`src/rtl/multiplexor_display.sv`:
```
// rtl/multiplexor_display.sv - four-digit time-multiplexed hex display scanner
//
// Ports:
//   reloj        in   system clock, rising edge
//   reinicio_n   in   asynchronous active-low reset
//   valor[15:0]  in   four hex nibbles, digit i = valor[4i+3:4i]
//   cargar       in   load strobe, valor captured on every edge it is high
//   apagar_ceros in   1 = blank leading-zero digits (digit 0 always lit)
//   digito[3:0]  out  nibble of the selected digit, feeds the 7-segment translator
//   anodo[3:0]   out  active-low digit enables, one cycle behind digito
//   fin_barrido  out  one-cycle pulse after each completed 4-digit scan

module multiplexor_display #(
    parameter int DIVISOR = 50000
) (
    input  logic        reloj,
    input  logic        reinicio_n,
    input  logic [15:0] valor,
    input  logic        cargar,
    input  logic        apagar_ceros,
    output logic [3:0]  digito,
    output logic [3:0]  anodo,
    output logic        fin_barrido
);

    localparam logic [15:0] CNT_LAST = 16'(DIVISOR - 1);

    logic [15:0] cnt_q,       cnt_d;
    logic [1:0]  indice_q,    indice_d;
    logic [15:0] pendiente_q, pendiente_d;
    logic [15:0] mostrado_q,  mostrado_d;
    logic [3:0]  digito_q,    digito_d;
    logic        blank_q,     blank_d;
    logic [3:0]  anodo_q,     anodo_d;
    logic        fin_q,       fin_d;

    logic tick;
    logic wrap;
    logic leading_zero;

    always_comb begin
        tick = (cnt_q == CNT_LAST);
        wrap = tick && (indice_q == 2'd3);

        cnt_d    = tick ? 16'd0 : cnt_q + 16'd1;
        indice_d = tick ? indice_q + 2'd1 : indice_q;

        pendiente_d = cargar ? valor : pendiente_q;

        // A load on the wrap edge itself bypasses pendiente so the new value
        // is shown starting with digit 0 of the scan that begins now.
        mostrado_d = mostrado_q;
        if (wrap) begin
            mostrado_d = cargar ? valor : pendiente_q;
        end

        // Leading-zero test against the value that will be on screen for the
        // digit being selected; digit 0 is never considered blank.
        leading_zero = 1'b0;
        case (indice_d)
            2'd1:    leading_zero = (mostrado_d[15:4]  == 12'h000);
            2'd2:    leading_zero = (mostrado_d[15:8]  == 8'h00);
            2'd3:    leading_zero = (mostrado_d[15:12] == 4'h0);
            default: leading_zero = 1'b0;
        endcase

        // digito and its blank flag are captured together so the anode stage
        // one cycle later uses the conditions of the digit it is enabling.
        digito_d = digito_q;
        blank_d  = blank_q;
        if (tick) begin
            digito_d = mostrado_d[{indice_d, 2'b00} +: 4];
            blank_d  = apagar_ceros && leading_zero;
        end

        // indice_q names the digit currently held in digito_q, so decoding it
        // here delays the anode by exactly the translator's one-cycle latency.
        anodo_d = blank_q ? 4'b1111 : ~(4'b0001 << indice_q);

        fin_d = wrap;
    end

    always_ff @(posedge reloj or negedge reinicio_n) begin
        if (!reinicio_n) begin
            cnt_q       <= 16'd0;
            indice_q    <= 2'd0;
            pendiente_q <= 16'h0000;
            mostrado_q  <= 16'h0000;
            digito_q    <= 4'h0;
            blank_q     <= 1'b0;
            anodo_q     <= 4'b1111;
            fin_q       <= 1'b0;
        end else begin
            cnt_q       <= cnt_d;
            indice_q    <= indice_d;
            pendiente_q <= pendiente_d;
            mostrado_q  <= mostrado_d;
            digito_q    <= digito_d;
            blank_q     <= blank_d;
            anodo_q     <= anodo_d;
            fin_q       <= fin_d;
        end
    end

    assign digito      = digito_q;
    assign anodo       = anodo_q;
    assign fin_barrido = fin_q;

endmodule
```
`config.mk`:
```
export PLATFORM = asap7
export DESIGN_NAME = multiplexor_display
export DESIGN_NICKNAME = d
export VERILOG_FILES = /design/src/rtl/multiplexor_display.sv
export SDC_FILE = /design/constraint.sdc
export NUM_CORES = 1
export LEC_CHECK = 0
export ABC_AREA = 1
export BUFFER_PORTS_ARGS = -buffer_cell BUFx4_ASAP7_75t_R
export CORE_MARGIN = 0.75
export CORE_UTILIZATION = 27
export CORNER = WC
export CTS_BUF_LIST = BUFx16f_ASAP7_75t_R
export CTS_CLUSTER_SIZE = 30
export DETAILED_ROUTE_END_ITERATION = 8
export SYNTH_ARGS = -nofsm -noshare
export SYNTH_HDL_FRONTEND = slang
export SYNTH_SLANG_ARGS = --single-unit
```
`constraint.sdc`:
```
# times in ps, capacitances in fF
create_clock -name reloj -period 485 [get_ports reloj]
set_input_delay 24.25 -clock reloj [delete_from_list [all_inputs] [get_ports reloj]]
set_output_delay 24.25 -clock reloj [all_outputs]
set_load 10 [all_outputs]
```
==> impl_metrics.toml, run 1 <==
[run_status]
status = "finished, violations left"
violations = "hold timing"

[synthesis]
yosys_warnings = 1
synth_cells = 299
ys_ff_latch = 60
yosysSeqAreaShare_pct = 50.7
yosysUniqueCellTypes = 28
synth_area_per_cell_um2 = 0.150
syn_area_um2 = 44.9

[detailed_routing]
wl_m2_um = 324
viasPerCell = 5.35
wl_m4_um = 48
drt_wl_total_um = 755
m3_length_um = 358
vias = 2682
ant_nets = 0
wl_per_cell_um = 1.51
drt-initial-drc-count = 62
first_pass_iters = 3
drc = 0

[cells_and_area]
drive_gt1_share_pct = 26.8
layout.nets = 422
seq_area_um2 = 22.7
area_growth_pct = 26.4
multi_input_area_um2 = 18.6
fillers = 757
diodes = 0

[power]
p_clk_share_pct = 59.7
ir_worst_vdd_mv = 1.46
leakagePower_nw = 608
power.switching_mw = 0.0648
power_density_nw_per_um2 = 4590
power_frac_comb_pct = 7.0
switching_share_pct = 24.9
total_power_mw = 0.260
seq_power_share_pct = 33.4
internal_power_mw = 0.194

[critical_path]
crit_chain = "NOR2x2 > NAND2x2 > NOR2x2 > NAND2x2 > XOR2x2 > BUFx3 > NOR2x1 > NOR2x1 > OAI22x1"
cp-end-kind = "flop"
slowest_stage = "DFFASRHQNx1"
path_max_fanout = 12
path_buf_inv = 1
critical_path_required_ps = 512
worstSetupPathType = "reg2reg"
setup.worst_path.start_class = "flop"
worst_path_largest_cell_delay_ps = 101
arrival_ps = 495
path_delay_family = "simple AND/OR/NAND/NOR gates"

[floorplanning]
coreArea_um2 = 163
die-width_um = 14.4
boundaryPins = 29
start_util_pct = 27.5
die-area_um2 = 207
rows = 47
die-height_um = 14.4

[grt]
overflow = 0
grt_first_pass_wirelength_mm = 1.26
grt_pass1_vias = 2597
grt_max_degree = 51
track_usage_pct = 4.86

[sta]
whs_ps = -0.411
setup_viol = 0
hold_viol_final = 3
grt_setup_unrepaired = "yes"
period_share_pct = 96.5
worst_pin_slew_ps = 195
max-slew-margin-rel_pct = 39.0
report.final.slew_viol_count = 0
fmax_ghz = 2.14
fin_crit_ps = 468
skew_ps = 7.62

[cts]
clk_latency_ps = 67
clock-sinks = 60
htreeDepth = 3
root_buffer = "BUFx16f"
cts_tree = "built"
path_clk_slew_ps = 14
cts_made_buffers = 9
cts_max_path_buffers = 2

[placed_design]
gp_congestion = 0.533
dp_hpwl_um = 562
portBuffers = 28

[job]
maxCapViolCount = 0

[min_path]
hold_class = "in2async"
-- worst register-to-register path, stage delays in order (launching register included) --
cell         delay (ps)
DFFASRHQNx1         101
NOR2x2               36
NAND2x2              36
NOR2x2               37
NAND2x2              37
XOR2x2               74
BUFx3                47
NOR2x1               19
NOR2x1               23
OAI22x1              23
-- cell families (layout without fill, tap and decap cells) --
kind of cell    after synthesis  in the layout  synth area share [%]
buf+inv                      59            108                  7.64
xor+xnor                      9              9                  3.22
other cells                   1             60                0.0975
flops                        60             60                  50.7
compound gates               65             65                  15.5
simple gates                105            105                  22.8
-- flip-flops by register name, summed over array words and instances, names as in the netlist --
name,cells
blank_q,1
pendiente_q,16
cnt_q,16
anodo,4
digito,4
fin_barrido,1
mostrado_q,16
indice_q,2
-- synth_stat cells --
library cell  number  share of area, %
AND2x2            12               2.3
AND2x4             1              0.32
AND3x1             7               1.4
AO21x1            16               3.1
AOI21x1           11               2.9
BUFx12f            1              0.58
BUFx2             11               1.8
BUFx3              1              0.19
BUFx6f             2              0.65
DFFASRHQNx1       60                51
INVx1             42               4.1
INVx2              1              0.13
INVx4              1              0.19
NAND2x1           37               7.2
NAND2x2            3              0.97
NAND3x1            2              0.71
NAND3x2            1              0.65
NOR2x1            30               5.8
NOR2x2             4               1.3
NOR3x1             3               1.1
OA21x2            12               2.7
OAI21x1           25               6.5
OAI22x1            1              0.32
OR2x2              1              0.19
OR3x1              3              0.58
OR4x1              1              0.23
TIEHIx1            1             0.097
XOR2x2             9               3.2
-- placed cells by master (no fill, tap or decap), types with 2 or more instances in the layout --
master / count
AND2x2: 12
AND3x1: 7
AO21x1: 16
AOI21x1: 11
BUFx16f: 9
BUFx2: 15
BUFx3: 3
BUFx4: 28
DFFASRHQNx1: 60
INVx1: 42
INVx2: 6
INVx3: 2
NAND2x1: 37
NAND2x2: 3
NAND3x1: 2
NOR2x1: 30
NOR2x2: 4
NOR3x1: 3
OA21x2: 12
OAI21x1: 25
OR3x1: 3
TIEHIx1: 60
XOR2x2: 9
-- layer usage --
layer | GRT usage [%] | vias to the layer above | part of all wire, %
M7 | 0 | - | 0
M6 | 0 | 0 | 0
M5 | 2.01 | 0 | 3.0
M4 | 2.23 | 25 | 6.4
M3 | 8.75 | 93 | 47
M2 | 11.0 | 1495 | 43
M1 | - | 1069 | -
-- final cells by class --
class | instances | share of cell area, %
sequential | 60 | 40.1
multi-input combinational | 179 | 32.9
timing repair buffer | 48 | 8.15
clock buffer | 9 | 5.09
tap | 94 | 4.84
tie | 60 | 4.63
inverter | 44 | 3.50
clock inverter | 7 | 0.772
-- metrics by stage --
stage	instance area, µm²	setup slack (ps)	setup TNS (ps)	util, %	cells
detailed placement	52.7	-4.18	-4.18	32.3	479
finish	56.7	16.9	0	34.8	501
floorplan	47.4	22.4	0	-	358
global route	56.7	-2.21	-3.77	34.8	501
CTS	56.1	2.71	0	34.4	496
global placement	52.7	7.13	0	32.3	479
-- power by group through the flow --
stage | registers, mW | clock network [mW] | logic [mW]
2_1_floorplan | 0.0878 | 0 | 0.0125
3_3_place_gp | 0.0879 | 0 | 0.0181
3_5_place_dp | 0.0880 | 0 | 0.0182
4_1_cts | 0.0867 | 0.157 | 0.0182
5_1_grt | 0.0868 | 0.162 | 0.0195
6_report | 0.0867 | 0.155 | 0.0182
-- worst paths after layout --
path	startpoint	end	slack [ps]	cells past startpoint
setup / recovery	cnt_q[1]	digito[0]	17	9
hold / removal	reinicio_n	pendiente_q[7]	-0.4	1
setup reg to reg	cnt_q[1]	digito[0]	17	9
hold reg to reg	mostrado_q[1]	mostrado_q[1]	81	1
max in group asynchronous	reinicio_n	cnt_q[6]	344	2
min in group reloj	valor[2]	pendiente_q[2]	8	2
-- what timing repair did --
| item | in CTS | in global routing |
|---|---|---|
| hold buffers | 0 | 0 |
| setup buffers | 1 | 5 |
| setup endpoints to repair | 1 | 5 |
| gates resized for setup | 0 | 4 |
| pin swaps | 0 | 3 |
Power figures use the tool's default switching activity.
==> run 2: changes to the inputs <==
--- a/config.mk
+++ b/config.mk
@@ -5,7 +5,7 @@
 export SDC_FILE = /design/constraint.sdc
 export NUM_CORES = 1
 export LEC_CHECK = 0
-export ABC_AREA = 1
+export ABC_AREA = 0
 export BUFFER_PORTS_ARGS = -buffer_cell BUFx4_ASAP7_75t_R
 export CORE_MARGIN = 0.75
 export CORE_UTILIZATION = 27
==> impl_metrics.toml, run 2 <==
[cells_and_area]
layout.nets = 420
diodes = 0
drive_gt1_share_pct = 37.8
reg_top3 = "cnt_q (16), pendiente_q (16), mostrado_q (15)"
final_util_pct = 35.4
layout_common_cells = "DFFASRHQNx1, TIEHIx1, INVx1"
multi_input_area_um2 = 18.7
area_growth_pct = 30.4
seq_area_um2 = 22.4
fillers = 745

[floorplanning]
die-height_um = 14.3
coreArea_um2 = 162
die-area_um2 = 203
rows = 47
die-width_um = 14.3
start_util_pct = 27.2
boundaryPins = 29

[grt]
grt_max_degree = 60
grt_pass1_vias = 2798
overflow = 0
grt_first_pass_wirelength_mm = 1.33
track_usage_pct = 5.17

[cts]
clk_latency_ps = 64
cts_max_path_buffers = 2
root_buffer = "BUFx16f"
cts_tree = "built"
cts_setup_buffers = 0
clock-sinks = 59
path_clk_slew_ps = 14
htreeDepth = 3
cts_made_buffers = 9

[synthesis]
netlist.area_leader.share_pct = 50.9
syn_area_um2 = 44.0
yosys_warnings = 1
async_flop_share_pct = 100
yosys-top-cells-area = "DFFASRHQNx1, INVx1, NAND2x1"
synth_commonest_cells = "DFFASRHQNx1, INVx1, NAND2x1, AND2x2, BUFx2"
synth_area_per_cell_um2 = 0.154
yosysUniqueCellTypes = 38
ys_ff_latch = 59
yosysSeqAreaShare_pct = 50.9
synth_cells = 286
yosys.area.top_type = "DFFASRHQNx1"
synth_most_common_cell = "DFFASRHQNx1"
synth_top_flop_cell = "DFFASRHQNx1"

[placed_design]
dp_hpwl_um = 610
portBuffers = 28
gp_congestion = 0.545

[critical_path]
arrival_ps = 523
worst_path_largest_cell_delay_ps = 103
critical_path_required_ps = 517
slowest_stage = "DFFASRHQNx1"
setup.worst_path.start_class = "flop"
path_max_fanout = 3
path_buf_inv = 0
worstSetupPathType = "reg2reg"
path_delay_family = "simple AND/OR/NAND/NOR gates"
cp-end-kind = "flop"
crit_chain = "OR4x2 > OR5x2 > OR5x1 > OR4x1 > XNOR2x1 > AND2x4"

[sta]
max-slew-margin-rel_pct = 29.2
setup_viol = 3
skew_ps = 4.80
worst_pin_slew_ps = 227
period_share_pct = 101
fin_crit_ps = 491
fmax_ghz = 2.04
whs_ps = 8.84
fin_ws_ps = -6.30
report.final.slew_viol_count = 0
hold_viol_final = 0
grt_setup_unrepaired = "yes"
setup_tns_ps = -8.72

[power]
power.switching_mw = 0.0633
ir_worst_vdd_mv = 1.49
p_clk_share_pct = 61.9
power_frac_comb_pct = 6.4
switching_share_pct = 25.1
leakagePower_nw = 649
power_density_nw_per_um2 = 4390
total_power_mw = 0.252
internal_power_mw = 0.188
seq_power_share_pct = 31.7

[detailed_routing]
wl_m4_um = 51
drt-initial-drc-count = 56
drc = 0
ant_nets = 0
drt_wl_total_um = 807
m3_length_um = 411
vias = 2905
wl_m2_um = 309
first_pass_iters = 3
viasPerCell = 5.82
wl_per_cell_um = 1.62

[min_path]
hold_class = "in2async"

[run_status]
violations = "setup timing"
status = "finished, violations left"

[job]
maxCapViolCount = 0
==> run 2: timing repair <==
action,CTS,global route
hold buffers,0,0
gates resized for setup,0,2
setup endpoints to repair,3,6
pin swaps,1,0
==> run 2: through the flow <==
step / cell area (µm²) / std cells / worst slack (ps)
finish: 57.3 / 499 / -6.30
global route: 57.3 / 499 / -16.3
CTS: 57.3 / 499 / -7.76
detailed placement: 53.9 / 483 / -3.58
global placement: 53.9 / 483 / 3.97
floorplan: 47.1 / 344 / -27.1
==> run 2: path summary, 6_finish.rpt <==
kind	endpoint	cells after the start	slack (ps)	from
setup / recovery	cnt_q[15]	6	-6	cnt_q[1]
max in group asynchronous	anodo[3]	1	377	reinicio_n
min in group reloj	pendiente_q[6]	2	10	valor[6]
hold reg to reg	anodo[3]	1	89	blank_q
hold / removal	pendiente_q[8]	1	9	reinicio_n
setup reg to reg	cnt_q[15]	6	-6	cnt_q[1]
==> run 2: power groups by stage <==
| stage | clock, mW | combinational [mW] | sequential [mW] |
|---|---|---|---|
| 6_report | 0.156 | 0.0161 | 0.0797 |
| 5_1_grt | 0.162 | 0.0172 | 0.0798 |
| 4_1_cts | 0.158 | 0.0161 | 0.0797 |
| 3_5_place_dp | 0 | 0.0161 | 0.0810 |
| 3_3_place_gp | 0 | 0.0160 | 0.0809 |
| 2_1_floorplan | 0 | 0.0108 | 0.0808 |
==> run 2: routing by layer <==
metal  vias to the layer above  share of wire (%)  GRT usage, %
M1                        1113                  -             -
M3                         122                 51          10.4
M2                        1637                 38          10.8
M5                           0                4.3          2.43
M6                           0                  0             0
M4                          33                6.3          1.67
M7                           -                  0             0
==> run 2: worst reg2reg max path, stage by stage (launching register included) <==
cell and delay (ps):
DFFASRHQNx1 103, OR4x2 78, OR5x2 77, OR5x1 76, OR4x1 70, XNOR2x1 25, AND2x4 31
==> run 2: cell families after synthesis <==
logic type             share of synthesized area [%]
AO/OA/AOI/OAI                                   16.6
flip-flops                                      50.9
buffers and inverters                           7.56
other                                         0.0995
AND/OR/NAND/NOR                                 20.8
XOR/XNOR                                        4.05
==> run 2: final cells by class <==
type / instances / share of cell area (%)
Timing Repair Buffer: 61 / 9.46
Tap cell: 94 / 4.78
Sequential cell: 59 / 39.0
Inverter: 48 / 3.74
Clock inverter: 7 / 0.789
Clock buffer: 9 / 5.04
Multi-Input combinational cell: 162 / 32.7
Tie cell: 59 / 4.50
==> run 3: changes to the inputs <==
--- a/config.mk
+++ b/config.mk
@@ -13,6 +13,7 @@
 export CTS_BUF_LIST = BUFx16f_ASAP7_75t_R
 export CTS_CLUSTER_SIZE = 30
 export DETAILED_ROUTE_END_ITERATION = 8
+export REMOVE_ABC_BUFFERS = 1
 export SYNTH_ARGS = -nofsm -noshare
 export SYNTH_HDL_FRONTEND = slang
 export SYNTH_SLANG_ARGS = --single-unit
==> impl_metrics.toml, run 3 (synthesis gave the netlist of run 2 again) <==
[cells_and_area]
layout_common_cells = "DFFASRHQNx1, TIEHIx1, INVx1"
area_growth_pct = 35.3
diodes = 0
drive_gt1_share_pct = 41.0
reg_top3 = "cnt_q (16), pendiente_q (16), mostrado_q (15)"
layoutNonFillerInstCount = 523
layout.nets = 444

[sta]
fin_ws_ps = 0.164
fin_crit_ps = 485
hold_viol_final = 0
period_share_pct = 100
fmax_ghz = 2.06
worst_pin_slew_ps = 215
max-slew-margin-rel_pct = 32.8
grt_setup_unrepaired = "yes"
whs_ps = 9.41
setup_tns_ps = 0
report.final.slew_viol_count = 0
setup_viol = 0
skew_ps = 6.68

[grt]
track_usage_pct = 5.13
overflow = 0
grt_first_pass_wirelength_mm = 1.33
grt_max_degree = 60
grt_pass1_vias = 2788

[placed_design]
dp_hpwl_um = 617
gp_congestion = 0.570
pre_cts_slack_ps = -42.5
dp.cells = 498
portBuffers = 28

[detailed_routing]
drt-initial-drc-count = 41
wl_per_cell_um = 1.58
vias = 2950
drc = 0
wl_m2_um = 352
wl_m4_um = 50
first_pass_iters = 3
drt_wl_total_um = 825
m3_length_um = 399
ant_nets = 0
viasPerCell = 5.64

[cts]
cts_made_buffers = 9
cts_max_path_buffers = 2
path_clk_slew_ps = 13
root_buffer = "BUFx16f"
clock-sinks = 59
htreeDepth = 3
cts_tree = "built"
clk_latency_ps = 65

[floorplanning]
die-height_um = 14.3
die-area_um2 = 203
boundaryPins = 29
die-width_um = 14.3
coreArea_um2 = 162
start_util_pct = 27.2
rows = 47

[run_status]
status = "finished, final reports clean"

[critical_path]
critical_path_required_ps = 514
setup.worst_path.start_class = "flop"
worstSetupPathType = "reg2reg"
crit_chain = "OR4x2 > OR5x2 > OR5x1 > OR4x1 > XNOR2x1 > AND2x4"
slowest_stage = "DFFASRHQNx1"
path_max_fanout = 3
worst_path_largest_cell_delay_ps = 92
cp-end-kind = "flop"
arrival_ps = 514

[min_path]
hold_class = "in2async"

[power]
leakagePower_nw = 714
power_density_nw_per_um2 = 4210
ir_worst_vdd_mv = 2.20
total_power_mw = 0.250

[job]
maxCapViolCount = 0
run 3: changes by cell type in the layout (fill, tap and decap cells not counted), sizes merged:
| cell | previous run | this run |
|---|---|---|
| BUF | 70 | 94 |
run 3: final timing paths:
| check | end | start | cells after the start | slack [ps] |
|---|---|---|---|---|
| max | cnt_q[15] | cnt_q[0] | 6 | 0.2 |
| min | cnt_q[13] | reinicio_n | 1 | 9 |
| max reg2reg | cnt_q[15] | cnt_q[0] | 6 | 0.2 |
| min reg2reg | anodo[3] | blank_q | 1 | 90 |
| max in group asynchronous | anodo[3] | reinicio_n | 1 | 369 |
| min in group reloj | pendiente_q[4] | valor[4] | 2 | 11 |
run 3: through the flow:
step           area (µm²)  util [%]
5_1_grt              59.5      36.8
2_1_floorplan        45.3         -
6_report             59.5      36.8
3_5_place_dp         54.6      33.7
3_3_place_gp         54.6      33.7
4_1_cts              58.8      36.3
run 3: final cells by class:
| type | count | area, µm² |
|---|---|---|
| Clock buffer | 9 | 2.89 |
| Clock inverter | 7 | 0.437 |
| Fill cell | 784 | 102 |
| Inverter | 48 | 2.14 |
| Multi-Input combinational cell | 162 | 18.8 |
| Sequential cell | 59 | 22.4 |
| Tap cell | 94 | 2.74 |
| Tie cell | 59 | 2.58 |
| Timing Repair Buffer | 85 | 7.54 |
run 3: metal layers:
metal  share of wire [%]  vias up  GRT usage [%]
M7                     0        -              0
M6                     0        0              0
M5                   2.7        0           1.77
M4                   6.1       18           1.88
M3                    48       99           9.74
M2                    43     1671           11.8
M1                     -     1162              -
run 3: what timing repair did:
action,in CTS,in global routing
cloned,0,0
pin swaps,6,3
gates resized for setup,6,9
setup endpoints to repair,9,7
setup buffers,5,4
hold buffers,0,0
run 3: critical path: cells and delay by family, from the launching register on:
kind / cells / cell delay (ps)
AND/OR/NAND/NOR: 5 / 333
XOR/XNOR: 1 / 24
flip-flops: 1 / 92
run 3: power breakdown:
part	switching, mW	internal (mW)	leakage, nW	total, mW
sequential	0.00116	0.0784	128	0.0797
combinational	0.00897	0.00689	517	0.0164
clock	0.0518	0.102	69.3	0.154
